[config.mk]
export PLATFORM = ihp-sg13g2
export DESIGN_NAME = fp_stream_issuer
export DESIGN_NICKNAME = d
export VERILOG_FILES = /design/src/rtl/fp_stream_pkg.sv /design/src/rtl/sync_fifo_fwft.sv /design/src/rtl/fp_stream_issuer.sv
export SDC_FILE = /design/constraint.sdc
export NUM_CORES = 1
export LEC_CHECK = 0
export ABC_CLOCK_PERIOD_IN_PS = 1800
export BUFFER_PORTS_ARGS = -buffer_cell sg13g2_buf_2
export CORE_MARGIN = 20
export CORE_UTILIZATION = 25
export DETAILED_ROUTE_END_ITERATION = 16
export SKIP_LAST_GASP = 1
export SLEW_MARGIN = 5
export SYNTH_ARGS = -nofsm -noshare
export SYNTH_HDL_FRONTEND = slang
export SYNTH_SLANG_ARGS = --single-unit
[constraint.sdc]
create_clock -name clk -period 1.8 [get_ports clk]
set_input_delay 0.18 -clock clk [delete_from_list [all_inputs] [get_ports clk]]
set_output_delay 0.18 -clock clk [all_outputs]
set_load 0.02 [all_outputs]
[src/rtl/fp_stream_pkg.sv]
// Shared defaults and sizing helpers for the FP stream issuer and its result FIFO.
package fp_stream_pkg;

    localparam int unsigned DefaultWidth   = 32;
    localparam int unsigned DefaultLatency = 12;
    localparam int unsigned DefaultDepth   = 16;

    // Counters must be able to hold the value DEPTH itself, hence the extra bit.
    function automatic int unsigned cnt_width(input int unsigned depth);
        return $clog2(depth) + 1;
    endfunction

endpackage

[src/rtl/sync_fifo_fwft.sv]
// First-word-fall-through FIFO; a push into an empty FIFO is visible on rdata the same cycle.
module sync_fifo_fwft
    import fp_stream_pkg::*;
#(
    parameter int unsigned WIDTH = DefaultWidth,
    parameter int unsigned DEPTH = DefaultDepth,
    localparam int unsigned CntW = cnt_width(DEPTH)
) (
    input  logic             clk,
    input  logic             rst_n,
    input  logic             push,
    input  logic [WIDTH-1:0] wdata,
    input  logic             pop,
    output logic [WIDTH-1:0] rdata,
    output logic             rvalid,
    output logic [CntW-1:0]  count,
    output logic             full,
    output logic             empty
);

    localparam int unsigned PtrW = $clog2(DEPTH);

    logic [WIDTH-1:0] mem [DEPTH];
    logic [PtrW-1:0]  wr_ptr_q, rd_ptr_q;
    logic [CntW-1:0]  count_q, count_d;
    logic             bypass, do_write, do_read;

    assign empty  = (count_q == '0);
    assign full   = (count_q == CntW'(DEPTH));
    assign count  = count_q;
    assign rvalid = !empty || push;

    // An empty FIFO popped in the same cycle it is pushed hands the word straight through.
    assign bypass   = push && empty && pop;
    assign do_write = push && !full && !bypass;
    assign do_read  = pop && !empty;

    always_comb begin
        rdata = '0;
        if (!empty) begin
            rdata = mem[rd_ptr_q];
        end else if (push) begin
            rdata = wdata;
        end
    end

    always_comb begin
        count_d = count_q;
        if (do_write && !do_read) begin
            count_d = count_q + CntW'(1);
        end else if (!do_write && do_read) begin
            count_d = count_q - CntW'(1);
        end
    end

    always_ff @(posedge clk or negedge rst_n) begin
        if (!rst_n) begin
            wr_ptr_q <= '0;
            rd_ptr_q <= '0;
            count_q  <= '0;
        end else begin
            count_q <= count_d;
            if (do_write) begin
                wr_ptr_q <= wr_ptr_q + PtrW'(1);
            end
            if (do_read) begin
                rd_ptr_q <= rd_ptr_q + PtrW'(1);
            end
        end
    end

    always_ff @(posedge clk) begin
        if (do_write) begin
            mem[wr_ptr_q] <= wdata;
        end
    end

endmodule

[src/rtl/fp_stream_issuer.sv]
// Credit-based issuer feeding a fixed-latency FP core and buffering its results in order.
// Optional protocol checker enabled by defining FP_STREAM_ISSUER_CHECK_EN.
module fp_stream_issuer
    import fp_stream_pkg::*;
#(
    parameter int unsigned WIDTH   = DefaultWidth,
    parameter int unsigned LATENCY = DefaultLatency,
    parameter int unsigned DEPTH   = DefaultDepth
) (
    input  logic             clk,
    input  logic             rst_n,
    input  logic             in_valid,
    output logic             in_ready,
    input  logic [WIDTH-1:0] in_a,
    input  logic [WIDTH-1:0] in_b,
    output logic             m_axis_a_tvalid,
    output logic [WIDTH-1:0] m_axis_a_tdata,
    output logic             m_axis_b_tvalid,
    output logic [WIDTH-1:0] m_axis_b_tdata,
    input  logic             s_axis_result_tvalid,
    input  logic [WIDTH-1:0] s_axis_result_tdata,
    output logic             out_valid,
    input  logic             out_ready,
    output logic [WIDTH-1:0] out_data,
    output logic             busy,
    output logic             err
);

    localparam int unsigned CntW = cnt_width(DEPTH);

    logic             issue_q;
    logic [WIDTH-1:0] a_q, b_q;
    logic [CntW-1:0]  inflight_q, inflight_d;
    logic [CntW-1:0]  fifo_count;
    logic             fifo_full, fifo_empty;
    logic [CntW:0]    used;
    logic             accept, result_ok, pop;

    // The pair sitting in the issue register is not yet inflight but still owns a FIFO slot.
    assign used = {1'b0, fifo_count} + {1'b0, inflight_q} + {{CntW{1'b0}}, issue_q};
    assign in_ready = !fifo_full && (used < (CntW + 1)'(DEPTH));
    assign accept   = in_valid && in_ready;

    assign m_axis_a_tvalid = issue_q;
    assign m_axis_b_tvalid = issue_q;
    assign m_axis_a_tdata  = a_q;
    assign m_axis_b_tdata  = b_q;

    always_ff @(posedge clk or negedge rst_n) begin
        if (!rst_n) begin
            issue_q <= 1'b0;
            a_q     <= '0;
            b_q     <= '0;
        end else begin
            issue_q <= accept;
            if (accept) begin
                a_q <= in_a;
                b_q <= in_b;
            end
        end
    end

    // Results with nothing outstanding are stale (e.g. from before a reset) and are dropped.
    assign result_ok = s_axis_result_tvalid && (inflight_q != '0);

    always_comb begin
        inflight_d = inflight_q;
        unique case ({issue_q, result_ok})
            2'b10:   inflight_d = inflight_q + CntW'(1);
            2'b01:   inflight_d = inflight_q - CntW'(1);
            default: inflight_d = inflight_q;
        endcase
    end

    always_ff @(posedge clk or negedge rst_n) begin
        if (!rst_n) begin
            inflight_q <= '0;
        end else begin
            inflight_q <= inflight_d;
        end
    end

    assign pop = out_valid && out_ready;

    sync_fifo_fwft #(
        .WIDTH (WIDTH),
        .DEPTH (DEPTH)
    ) u_fifo (
        .clk   (clk),
        .rst_n (rst_n),
        .push  (result_ok),
        .wdata (s_axis_result_tdata),
        .pop   (pop),
        .rdata (out_data),
        .rvalid(out_valid),
        .count (fifo_count),
        .full  (fifo_full),
        .empty (fifo_empty)
    );

    assign busy = (inflight_q != '0) || !fifo_empty;

`ifdef FP_STREAM_ISSUER_CHECK_EN
    localparam int unsigned WdLimit = LATENCY + 2;
    localparam int unsigned WdW     = $clog2(WdLimit + 1);

    logic [WdW-1:0] wd_q, wd_d;
    logic           err_q, err_d;

    // wd_q counts completed cycles with work outstanding and no result returned.
    always_comb begin
        wd_d  = wd_q;
        err_d = err_q;
        if (s_axis_result_tvalid || (inflight_q == '0)) begin
            wd_d = '0;
        end else if (wd_q != WdW'(WdLimit)) begin
            wd_d = wd_q + WdW'(1);
        end
        if (s_axis_result_tvalid && (inflight_q == '0)) begin
            err_d = 1'b1;
        end
        if (!s_axis_result_tvalid && (inflight_q != '0) && (wd_q >= WdW'(WdLimit - 1))) begin
            err_d = 1'b1;
        end
    end

    always_ff @(posedge clk or negedge rst_n) begin
        if (!rst_n) begin
            wd_q  <= '0;
            err_q <= 1'b0;
        end else begin
            wd_q  <= wd_d;
            err_q <= err_d;
        end
    end

    assign err = err_q;
`else
    assign err = 1'b0;
`endif

endmodule
* After elaboration in Yosys (flattened, before gate mapping) *
Memories as Yosys holds them, arrays and structs flattened.
Cells that the tools add are included.

word-level totals
  bits in registers = 83
  bits in writable memories = 512
  logic and storage cells = 49
  memories kept = 1

operators by class
  add/sub/neg operators = 8
  magnitude comparators = 1
  reductions and logical operators = 22
  muxes and demuxes = 7
  equality and inequality tests = 3

memories
  memory      depth  width  rd ports  clocked after memory_dff  write ports  RTL line              source
  u_fifo.mem  16     32     1         0                         1            sync_fifo_fwft.sv:23  logic [WIDTH-1:0] mem [DEPTH];

operators with widths
  operator             count
  $mux 32              2
  $logic_and 1x1->1    11
  $add 5x1->5 const B  2
  $mux 5               2
  $pmux 5 s2           1
  $sub 5x1->5 const B  2
  $add 4x1->4 const B  2
  $add 5x5->6          1
  $add 6x1->6          1
  $lt 6x5->1 const B   1
  $eq 5x5->1 const B   1
  $logic_not 1->1      5
  $logic_not 5->1      1
  $reduce_bool 5->1    1
  $reduce_bool 2->1    2
  $eq 2x1->1 const B   1
  $eq 2x2->1 const B   1
  $logic_or 1x1->1     2
  $mux 1               2

* Depth between registers and ports, before layout *
Gate-level depths: netlist (run 1).

  depth in word-level cells = 11
  mapped depth = 10
  gate-level depth less buffers = 5

* By module *
From an unflattened synthesis (run 1), not the netlist that was laid out.

second synthesis, totals
  cells, all modules = 1798
  area, all modules = 51418.8 um2

by module, submodules not included
  module            times used  seq. area each (um2)  area each (um2)  cells an instance
  sync_fifo_fwft    1           25719.1               46175.2          1610
  fp_stream_issuer  1           3429.2                5243.6           188

* Worst setup path after synthesis (run 1) *
OpenSTA, ideal clock, no wires.

  path kind = flip-flop to flip-flop
  start point = register u_fifo.count_q[4] (netlist: u_fifo.count[4])
  end point = memory u_fifo.mem[15][10] (netlist bit)
  stages on the path, launching flop included = 11
  setup slack = 0.424 ns
  clock period less this slack = 1.376 ns
  data arrival time = 1.258 ns
  path through = dfrbpq_1 -> buf_8 -> or2_1 -> a221oi_1 -> buf_4 -> and3_2 -> buf_8 -> nand3_1 -> buf_8 -> buf_16 -> mux2_1

on the way
  cells in the longest elaborated chain, start to end = 9

ends and longest elaborated chain
  item                              RTL line                source
  start, declared                   sync_fifo_fwft.sv:25    logic [CntW-1:0] count_q, count_d;
  start signal, assigned            sync_fifo_fwft.sv:62    count_q <= count_d;
  $logic_not 5->1                   sync_fifo_fwft.sv:28    assign empty = (count_q == '0);
  $logic_not 1->1                   sync_fifo_fwft.sv:31    assign rvalid = !empty || push;
  $logic_or 1x1->1                  sync_fifo_fwft.sv:31
  $logic_and 1x1->1                 fp_stream_issuer.sv:83  assign pop = out_valid && out_ready;
  $logic_and 1x1->1                 sync_fifo_fwft.sv:34    assign bypass = push && empty && pop;
  $logic_not 1->1                   sync_fifo_fwft.sv:35    assign do_write = push && !full && !bypass;
  $logic_and 1x1->1 (*)             sync_fifo_fwft.sv:35
  $mux 1 (*)                        sync_fifo_fwft.sv:73    if (do_write) begin
  $mux 1 (implied by the code) (*)  sync_fifo_fwft.sv:74    mem[wr_ptr_q] <= wdata;
  end, declared                     sync_fifo_fwft.sv:23

Every way passes the cells marked *; elsewhere a longest branch is shown, timed or not.

* Final worst setup path (run 1) *
  start point = register u_fifo.rd_ptr_q[0]
  end point = output port out_data[9]

on the way
  cells in the longest elaborated chain, start to end = 2

ends and longest elaborated chain
  item                    RTL line                source
  start, declared         sync_fifo_fwft.sv:24    logic [PtrW-1:0] wr_ptr_q, rd_ptr_q;
  start signal, assigned  sync_fifo_fwft.sv:67    rd_ptr_q <= rd_ptr_q + PtrW'(1);
  $mem_v2 16x32           -
  $mux 32                 sync_fifo_fwft.sv:40    if (!empty) begin
  end, declared           fp_stream_issuer.sv:24  output logic [WIDTH-1:0] out_data,

No other way between the ends.

==> impl_metrics.ini, run 1 <==
[status]
result_of_the_run = finished, violations left
failed_checks = fanout limit, setup timing

[worst_setup_path]
worst_setup_slack_for_register_to_register_paths_ns = 0.11
worst-path-buf-inv = 5
worst-path-max-fanout = 8
criticalPathCategory = reg2out
worst_setup_path_end_kind = primary output
worst-endpoint-required_ns = 1.62
timing.critical_path.slowest_cell_delay_ns = 0.22
setup.worst_path.start_class = flop
critical-path-top-delay-family = buffers and inverters
critPathArrivalTime_ns = 1.64
worst_r2r_startpoint = u_fifo.count[2]
reg2reg_depth = 9
cpMostUsedCell = sg13g2_buf_8
cpMaxStageDelayCell = sg13g2_dfrbpq_2
worstPathCellList = buf_8 -> buf_16 -> buf_8 -> buf_8 -> mux4_1 -> mux2_1 -> a22oi_1 -> nand2b_1 -> buf_2
critical_path.reg2reg.endpoint = u_fifo.mem[7][21]

[sta]
setup_repair_after_global_routing_missed_its_margin = yes
layout_min_cycle_time_ns = 1.82
worst_path_setup_slack_after_routing_ns = -0.0213
timing.hold.ws_ns = 0.0779
timing.final.hold_violations = 0
layout_worst_path_cycle_share_pct = 101
setup_viol_count_final = 1
fin_setup_tns_ns = -0.0213
skew_ns = 0.0259
fmax_mhz = 549
worst_slew_margin_rel_pct = 87.2
final_max_slew_viol_count = 0
slew_worst_pin_ns = 0.322
drv_fanout = 1

[global_route]
grt_max_degree = 17
number_of_global_route_vias_before_repair = 19400
antenna_found_initial = 0
overflow = 0
grt_pass1_wl_um = 151000
track_usage_pct = 5.42

[pwr]
power_report.internal_total_uw = 46100
power_density_mw_per_mm2 = 937
switchingPower_uw = 14300
clock_power_share_pct = 19.7
seq_power_share_pct = 47.7
power.ir.vdd_worst_uv = 12000
p_leak_uw = 9.09
power_frac_comb_pct = 32.6
power_switching_share_pct = 23.6

[routing]
route.top_layer_used = Metal4
wl_metal3_um = 44200
drt_iter0_markers = 766
post_drt_via_cell_ratio = 5.87
routed_wl_um = 102000
drc_errors = 0
drt_first_pass_iters = 5
route.layer.metal2.wl_um = 57000
wire_per_inst_um = 34.5
via_count = 17400
postRouteAntennaNets = 0
wl_metal4_um = 1100

[cts]
clock-root-buffer = sg13g2_buf_16
clk_path_buf_depth = 3
tritoncts = done
cts_sink_count = 595
clk_latency_ns = 0.36
clk_pin_slew_ns = 0.03
cts_max_level = 4
cts_inserted_buffers = 92

[synthesis]
synthDominantAreaCellType = sg13g2_dfrbpq_1
synth_top_area_cells = sg13g2_dfrbpq_1, sg13g2_mux2_1, sg13g2_mux4_1, sg13g2_buf_8, sg13g2_buf_1
yosys_register_bits = 595
post_synth_instance_area_sq_mm = 0.0511
synth_top_area_share_pct = 57.1
sequential_element_share_of_the_synthesized_area_pct = 57.1
synthesis.area_per_instance_sq_um = 26.2
postSynthCellCount = 1950
synth_warnings = 1
yosysUniqueCellTypes = 32

[layout]
drive_above_1_share_pct = 17.9
num-nets-final = 3061
fillers = 12500
area_growth_syn_to_layout_pct = 26.2
fin_cells = 2965

[placed_design]
hpwl_um = 75600
cell_count_after_placement = 2747
dpl_worst_slack_ns = 0.0360
routability_congestion_estimate = 0.471
numPortBuffers = 201

[floorplan]
floorplan.rows = 118
floorplan.die.height_um = 492
floorplan.core_area_sq_mm = 0.201
floorplan.die_area_sq_mm = 0.242
die_width_um = 492
num_tap_cells = 0
count_of_boundary_i_o_pins = 203
floorplan.initialDensity_pct = 25.4

[worst_hold_path]
min_path_cells = 2
hold_class = in2reg
startpoint_of_the_most_critical_hold_path = s_axis_result_tdata[24]
hold_end = u_fifo.mem[4][24]

[job]
cap_violations = 0
[metrics by stage]
stage / utilization (%) / cell area [sq um] / total power, uW
2_1_floorplan: - / 54800 / 41200
3_3_place_gp: 28.2 / 56700 / 46400
3_5_place_dp: 28.2 / 56700 / 46600
4_1_cts: 31.6 / 63700 / 59900
5_1_grt: 32.0 / 64400 / 63000
6_report: 32.0 / 64500 / 60400
[kinds of logic after synthesis]
kind of cell | Yosys count | synth area share, %
simple gates | 176 | 3.00
xor+xnor | 20 | 0.568
mux | 792 | 31.0
buf+inv | 228 | 5.38
other cells | 2 | 0.0284
flops | 595 | 57.1
compound gates | 137 | 2.94
[layout by cell type (no fill, tap or decap), types with 2 or more instances in the layout]
cell type | Yosys | layout
sg13g2_mux2_1 | 718 | 714
sg13g2_dfrbpq_1 | 595 | 587
sg13g2_xnor2_1 | 14 | 14
sg13g2_tiehi | 1 | 512
sg13g2_a21oi_2 | 0 | 2
sg13g2_and2_1 | 3 | 2
sg13g2_nand2_2 | 0 | 14
sg13g2_nor4_2 | 2 | 15
sg13g2_inv_1 | 8 | 7
sg13g2_nand3_1 | 14 | 14
sg13g2_xor2_1 | 6 | 6
sg13g2_nand2b_2 | 0 | 5
sg13g2_nor3_1 | 3 | 3
sg13g2_a21oi_1 | 40 | 38
sg13g2_a21o_1 | 50 | 49
sg13g2_o21ai_1 | 6 | 6
sg13g2_nor2_1 | 59 | 54
sg13g2_dlygate4sd3_1 | 0 | 88
sg13g2_nand2b_1 | 24 | 19
sg13g2_buf_1 | 98 | 161
sg13g2_buf_2 | 53 | 249
sg13g2_mux2_2 | 0 | 4
sg13g2_buf_16 | 4 | 112
sg13g2_buf_8 | 43 | 55
sg13g2_nor2_2 | 0 | 5
sg13g2_a22oi_1 | 40 | 40
sg13g2_nor2b_1 | 10 | 10
sg13g2_dfrbpq_2 | 0 | 8
sg13g2_or2_1 | 4 | 4
sg13g2_nand2_1 | 26 | 12
sg13g2_nor4_1 | 25 | 12
sg13g2_mux4_1 | 74 | 74
sg13g2_nand4_1 | 3 | 3
sg13g2_buf_4 | 22 | 58
[cells in the mapped netlist]
cell type	instances
sg13g2_nor3_1	3
sg13g2_or4_1	1
sg13g2_tiehi	1
sg13g2_nor2b_1	10
sg13g2_buf_16	4
sg13g2_buf_8	43
sg13g2_nor4_2	2
sg13g2_dfrbpq_1	595
sg13g2_nand3_1	14
sg13g2_a21o_1	50
sg13g2_a21oi_1	40
sg13g2_a221oi_1	1
sg13g2_buf_1	98
sg13g2_xnor2_1	14
sg13g2_nand2_1	26
sg13g2_buf_4	22
sg13g2_mux4_1	74
sg13g2_a22oi_1	40
sg13g2_nor2_1	59
sg13g2_nor4_1	25
sg13g2_and3_1	1
sg13g2_buf_2	53
sg13g2_or2_1	4
sg13g2_nand4_1	3
sg13g2_o21ai_1	6
sg13g2_and2_1	3
sg13g2_xor2_1	6
sg13g2_and3_2	1
sg13g2_mux2_1	718
sg13g2_tielo	1
sg13g2_nand2b_1	24
sg13g2_inv_1	8
[area by class of cell]
cell class	instances	area (sq um)	share of cell area [%]
clock buffer	98	4450	6.90
timing repair buffer	625	7640	11.9
tie	513	3720	5.78
inverter	8	49.0	0.0760
multi-input combinational	1125	19400	30.1
sequential	595	29200	45.2
antenna	1	5.44	0.00845
[worst max path at each step]
stage                             from                 end  slack [ns]  cells past startpoint
floorplan              u_fifo.count[4]  u_fifo.mem[15][10]        0.42                     10
global placement       u_fifo.count[1]    u_fifo.mem[7][9]        0.07                      7
detailed placement     u_fifo.count[2]    u_fifo.mem[7][9]        0.04                      7
CTS                 u_fifo.rd_ptr_q[0]        out_data[26]       -0.09                      7
global route           u_fifo.count[2]        out_data[11]       -0.25                      8
finish              u_fifo.rd_ptr_q[0]         out_data[9]       -0.02                      9
[power groups by stage]
| stage | combinational (uW) | clock [uW] | sequential, uW |
|---|---|---|---|
| CTS | 19100 | 12000 | 28800 |
| global route | 21200 | 12500 | 29300 |
| finish | 19700 | 11900 | 28800 |
| detailed placement | 17600 | 0 | 28900 |
| global placement | 17500 | 0 | 28800 |
| floorplan | 12700 | 0 | 28400 |
[sequential cells by signal (all words and copies together) (netlist names)]
| register | flops |
|---|---|
| u_fifo.wr_ptr_q | 4 |
| m_axis_b_tdata | 32 |
| u_fifo.mem | 512 |
| u_fifo.rd_ptr_q | 4 |
| u_fifo.count | 5 |
| m_axis_a_tdata | 32 |
| inflight_q | 5 |
| m_axis_a_tvalid | 1 |
[per-layer routing]
layer	track usage, %	up-vias
Metal1	-	9115
Metal5	0	-
Metal4	0.0528	0
Metal2	13.4	8129
Metal3	8.69	148
[timing repair]
action,in CTS,in global routing
resized for setup,142,98
hold endpoints to repair,107,6
pin swaps,17,31
setup endpoints to repair,32,434
setup buffers,28,8
cloned,0,0
hold buffers,84,4
(Power assumes the default switching activity.)
==> inputs of run 2 (changes only) <==
--- a/config.mk
+++ b/config.mk
@@ -8,8 +8,9 @@
 export ABC_CLOCK_PERIOD_IN_PS = 1800
 export BUFFER_PORTS_ARGS = -buffer_cell sg13g2_buf_2
 export CORE_MARGIN = 20
-export CORE_UTILIZATION = 25
+export CORE_UTILIZATION = 30
 export DETAILED_ROUTE_END_ITERATION = 16
+export GPL_TIMING_DRIVEN = 0
 export SKIP_LAST_GASP = 1
 export SLEW_MARGIN = 5
 export SYNTH_ARGS = -nofsm -noshare
==> run 2 against run 1 <==
The flow still finishes with violations (fanout limit, setup timing). Global-route usage is 2.1 points higher. Clock power is essentially flat. Design area grew 3.4%. Sequential share of layout area decreased by 1.5 points. Wire length grew 19%. Core utilization is 7.6 points higher. Flip-flop and latch count is the same. Die area down 15%. Register-to-register slack got worse by 0.09 ns. Critical path depth grew 1. Count of clock-buffer cells in the layout unchanged. Critical endpoint is now out_data[19]. Highest routed layer is now Metal5.
==> impl_metrics.ini, run 2 (synthesis gave the netlist of run 1 again) <==
[worst_setup_path]
critPathArrivalTime_ns = 1.80
worst-endpoint-required_ns = 1.62
worst-path-max-fanout = 8
worst_setup_path_end_kind = primary output
criticalPathCategory = reg2out
setup.worst_path.start_class = flop

[floorplan]
floorplan.core_area_sq_mm = 0.168
die_width_um = 453
floorplan.die_area_sq_mm = 0.205
count_of_boundary_i_o_pins = 203
num_tap_cells = 0
floorplan.rows = 108
floorplan.initialDensity_pct = 30.3
floorplan.die.height_um = 453

[cts]
cts_inserted_buffers = 92
clk_latency_ns = 0.33
cts_sink_count = 595
clock-root-buffer = sg13g2_buf_16
cts_max_level = 4
clk_path_buf_depth = 3
clk_pin_slew_ns = 0.03
tritoncts = done

[layout]
num-nets-final = 3096
largest_register = u_fifo.mem
antenna_diode_count = 0
final_common_cell = sg13g2_mux2_1
drive_above_1_share_pct = 20.0
post-route-util_pct = 39.6
fin_cells = 2999
largest_register_ffs = 512
fillers = 9670
final_cell_mix = sg13g2_mux2_1, sg13g2_dfrbpq_1, sg13g2_tiehi
area_growth_syn_to_layout_pct = 30.4

[global_route]
number_of_global_route_vias_before_repair = 19300
antenna_found_initial = 1
overflow = 0
track_usage_pct = 7.56
grt_pass1_wl_um = 171000
grt_max_degree = 17

[sta]
drv_fanout = 1
setup_viol_count_final = 36
slew_worst_pin_ns = 0.307
fin_setup_tns_ns = -1.92
timing.final.hold_violations = 0
layout_worst_path_cycle_share_pct = 110
skew_ns = 0.0102
worst_path_setup_slack_after_routing_ns = -0.175
fmax_mhz = 506
layout_min_cycle_time_ns = 1.98
final_max_slew_viol_count = 0
setup_repair_after_global_routing_missed_its_margin = yes
worst_slew_margin_rel_pct = 87.7

[routing]
drc_errors = 0
via_count = 18100
post_drt_via_cell_ratio = 6.03
wire_per_inst_um = 40.5
drt_iter0_markers = 864
wl_metal3_um = 53200
postRouteAntennaNets = 0
wl_metal4_um = 2360
route.layer.metal2.wl_um = 65900
drt_first_pass_iters = 4
routed_wl_um = 121000

[pwr]
clock_power_share_pct = 18.8
power_density_mw_per_mm2 = 954
switchingPower_uw = 15800
seq_power_share_pct = 45.1
power_switching_share_pct = 24.8
power_frac_comb_pct = 36.1
power.ir.vdd_worst_uv = 11600
p_leak_uw = 6.97
power_report.internal_total_uw = 47800

[placed_design]
cell_count_after_placement = 2787
routability_congestion_estimate = 0.459
hpwl_um = 91200
numPortBuffers = 168

[worst_hold_path]
hold_class = in2reg

[status]
result_of_the_run = finished, violations left
failed_checks = fanout limit, setup timing

[job]
cap_violations = 0
-- run 2: worst paths after layout --
| kind | cells after the start | slack [ns] | startpoint | end |
|---|---|---|---|---|
| min reg2reg | 1 | 0.30 | inflight_q[4] | inflight_q[4] |
| max reg2reg | 14 | 0.02 | u_fifo.count[3] | u_fifo.mem[2][9] |
| max in group asynchronous | 5 | 0.69 | rst_n | m_axis_a_tdata[28] |
| min | 2 | 0.14 | s_axis_result_tdata[2] | u_fifo.mem[15][2] |
| min in group asynchronous | 2 | 0.23 | rst_n | m_axis_b_tdata[23] |
| max | 10 | -0.18 | u_fifo.rd_ptr_q[0] | out_data[19] |
-- run 2: final cells by class --
cell class / count / area [sq um] / area share, %
flip-flops and latches: 595 / 29200 / 43.8
repair buffers: 446 / 6340 / 9.52
multi-input cells: 1125 / 19500 / 29.3
tie cells: 513 / 3720 / 5.59
clock buffers: 98 / 4450 / 6.67
inverters: 8 / 47.2 / 0.0708
plain buffers: 214 / 3400 / 5.10
-- run 2: timing repair --
action	CTS	global route
hold buffers	65	0
hold endpoints to repair	65	0
setup endpoints to repair	309	352
setup buffers	38	21
gates resized for setup	338	147
pin swaps	22	41
-- run 2: worst max-delay path, stage by stage (launching register included) --
cell             delay (ns)
sg13g2_dfrbpq_2        0.27
sg13g2_buf_16          0.13
sg13g2_buf_16          0.08
sg13g2_buf_16          0.08
sg13g2_buf_1           0.12
sg13g2_buf_16          0.10
sg13g2_mux4_1          0.23
sg13g2_mux2_1          0.15
sg13g2_a22oi_1         0.12
sg13g2_nand2_2         0.07
sg13g2_buf_8           0.09
-- run 2: power groups by stage --
stage / Combinational (uW) / Clock (uW) / Sequential, uW
final: 22900 / 12000 / 28700
after global routing: 24400 / 12500 / 29100
after CTS: 21500 / 12000 / 28600
after detailed placement: 19000 / 0 / 28800
after global placement: 18100 / 0 / 28600
after floorplan: 12700 / 0 / 28400
-- run 2: stage by stage --
stage | instance area [sq um] | total power [uW] | hold slack [ns] | worst slack [ns]
finish | 66600 | 63600 | 0.139 | -0.175
detailed placement | 57500 | 47700 | 0.294 | -0.921
global placement | 56300 | 46800 | 0.290 | -0.406
CTS | 65300 | 62200 | 0.0484 | -0.220
floorplan | 54800 | 41200 | 0.260 | 0.424
global route | 66600 | 66000 | 0.0556 | -0.326
-- run 2: layer usage --
metal / vias up / GRT usage, % / part of all wire, %
Metal1: 9205 / - / -
Metal5: - / 0 / 0.027
Metal3: 258 / 12.2 / 44
Metal2: 8625 / 18.5 / 54
Metal4: 4 / 0.122 / 1.9
==> inputs of run 3 (changes only) <==
--- a/config.mk
+++ b/config.mk
@@ -11,6 +11,7 @@
 export CORE_UTILIZATION = 30
 export DETAILED_ROUTE_END_ITERATION = 16
 export GPL_TIMING_DRIVEN = 0
+export MAX_ROUTING_LAYER = Metal4
 export SKIP_LAST_GASP = 1
 export SLEW_MARGIN = 5
 export SYNTH_ARGS = -nofsm -noshare
==> run 3 against run 2 <==
Non-clock buffer count increased by 1. Combinational power about the same. The run still ends with fanout limit, setup timing unresolved. Flip-flop and latch count unchanged. Core utilization up 0.087 points. First-iteration DRC count up 5.0%. Sequential power barely moved. Design area up 0.22%. Clock skew is 0.0016 ns lower. Setup slack about the same. Register-to-register slack improved by 0.03 ns. Critical endpoint is now out_data[27]. Sequential share of layout area decreased by 0.096 points.
==> impl_metrics.ini, run 3 (synthesis gave the netlist of run 1 again) <==
[layout]
largest_register = u_fifo.mem
drive_above_1_share_pct = 20.2
final_common_cell = sg13g2_mux2_1
area_growth_syn_to_layout_pct = 30.7
num-nets-final = 3097
fin_cells = 3001
final_cell_mix = sg13g2_mux2_1, sg13g2_dfrbpq_1, sg13g2_tiehi
largest_register_ffs = 512

[sta]
slew_worst_pin_ns = 0.292
setup_repair_after_global_routing_missed_its_margin = yes
skew_ns = 0.00864
timing.final.hold_violations = 0
timing.hold.ws_ns = 0.135
layout_worst_path_cycle_share_pct = 110
fmax_mhz = 506
worst_slew_margin_rel_pct = 88.4
drv_fanout = 1
setup_viol_count_final = 27
final_max_slew_viol_count = 0
worst_path_setup_slack_after_routing_ns = -0.175
layout_min_cycle_time_ns = 1.97

[cts]
cts_max_level = 4
cts_sink_count = 595
clock-root-buffer = sg13g2_buf_16
clk_path_buf_depth = 3
clk_latency_ns = 0.34
clk_pin_slew_ns = 0.03
tritoncts = done
cts_inserted_buffers = 92

[global_route]
number_of_global_route_vias_before_repair = 19500
antenna_found_initial = 1
grt_pass1_wl_um = 171000
track_usage_pct = 10.4
overflow = 0
grt_max_degree = 17

[worst_setup_path]
critPathArrivalTime_ns = 1.79
worstPathCellList = buf_16 -> buf_8 -> buf_16 -> mux2_1 -> a21o_1 -> nor2_2 -> nor4_2 -> nand2b_2 -> buf_8
cpMaxStageDelayCell = sg13g2_nor4_2
reg2reg_depth = 12
timing.critical_path.slowest_cell_delay_ns = 0.28
timing.critical_path.depth = 9
worst_setup_path_end_kind = primary output
worst-endpoint-required_ns = 1.62
worst-path-buf-inv = 4
worst-path-max-fanout = 8
criticalPathCategory = reg2out
setup.worst_path.start_class = flop
critical-path-top-delay-family = simple AND/OR/NAND/NOR gates

[floorplan]
floorplan.rows = 108
floorplan.core_area_sq_mm = 0.168
num_tap_cells = 0
floorplan.die.height_um = 453
floorplan.initialDensity_pct = 30.3
count_of_boundary_i_o_pins = 203
die_width_um = 453
floorplan.die_area_sq_mm = 0.205

[placed_design]
numPortBuffers = 168
routability_congestion_estimate = 0.560
cell_count_after_placement = 2787
hpwl_um = 91200

[routing]
drt_iter0_markers = 907
drc_errors = 0
postRouteAntennaNets = 0
post_drt_via_cell_ratio = 6.05
routed_wl_um = 122000
via_count = 18200
wire_per_inst_um = 40.5
drt_first_pass_iters = 4

[job]
cap_violations = 0

[pwr]
p_leak_uw = 6.96
power.total_uw = 63700
power_density_mw_per_mm2 = 955
power.ir.vdd_worst_uv = 11300

[status]
failed_checks = fanout limit, setup timing
result_of_the_run = finished, violations left

[worst_hold_path]
min_path_cells = 2
hold_class = in2reg
## run 3: cell types whose count changed in the layout (fill, tap and decap cells not counted), sizes merged
cell / change
buf: +1
antennanp: +1
## run 3: worst paths after layout
| kind | from | end | slack [ns] |
|---|---|---|---|
| setup / recovery | u_fifo.rd_ptr_q[0] | out_data[27] | -0.17 |
| setup reg to reg | u_fifo.count[2] | u_fifo.mem[12][8] | 0.05 |
| hold reg to reg | inflight_q[4] | inflight_q[4] | 0.30 |
| max in group asynchronous | rst_n | m_axis_a_tdata[28] | 0.69 |
| min in group asynchronous | rst_n | m_axis_b_tdata[23] | 0.23 |
| hold / removal | s_axis_result_tdata[2] | u_fifo.mem[15][2] | 0.13 |
## run 3: metrics by stage
| step | instance area, sq um | util, % | setup TNS (ns) | setup slack [ns] |
|---|---|---|---|---|
| floorplan | 54800 | - | 0 | 0.424 |
| global placement | 56300 | 33.5 | -4.73 | -0.406 |
| detailed placement | 57500 | 34.1 | -41.24 | -0.921 |
| CTS | 65300 | 38.8 | -6.05 | -0.220 |
| global route | 66800 | 39.7 | -10.03 | -0.322 |
| finish | 66800 | 39.7 | -1.82 | -0.175 |
## run 3: what timing repair did
| action | in CTS | in global routing |
|---|---|---|
| gates resized for setup | 338 | 162 |
| gates cloned | 0 | 0 |
| pin swaps | 22 | 39 |
| hold endpoints to repair | 65 | 0 |
| endpoints found under the setup margin | 309 | 358 |
| hold buffers | 65 | 0 |
| setup buffers | 38 | 22 |
## run 3: power by group
group / switching, uW / total, uW / internal (uW)
registers: 2110 / 28700 / 26600
logic: 9670 / 23100 / 13400
clock network: 4070 / 12000 / 7900
total: 15800 / 63700 / 47900
## run 3: final cells by class
type	instances	area, sq um
Antenna cell	1	5.44
Buffer	214	3450
Clock buffer	98	4450
Fill cell	9662	102000
Inverter	8	47.2
Multi-Input combinational cell	1125	19600
Sequential cell	595	29200
Tie cell	513	3720
Timing Repair Buffer	447	6380
## run 3: worst register-to-register path, stage by stage, from the launching register on
cell and delay, ns:
sg13g2_dfrbpq_2 0.18, sg13g2_buf_8 0.08, sg13g2_nor4_2 0.18, sg13g2_buf_1 0.10, sg13g2_buf_1 0.07, sg13g2_a221oi_1 0.07, sg13g2_buf_4 0.13, sg13g2_buf_1 0.08
sg13g2_nand4_1 0.04, sg13g2_buf_2 0.13, sg13g2_buf_4 0.14, sg13g2_buf_2 0.21, sg13g2_mux2_1 0.22
## run 3: metal layers
metal	wire (um)	GRT usage, %	vias up
Metal5	0	-	-
Metal4	2340	0.0854	0
Metal3	53300	12.2	300
Metal2	66000	18.5	8661
Metal1	-	-	9193
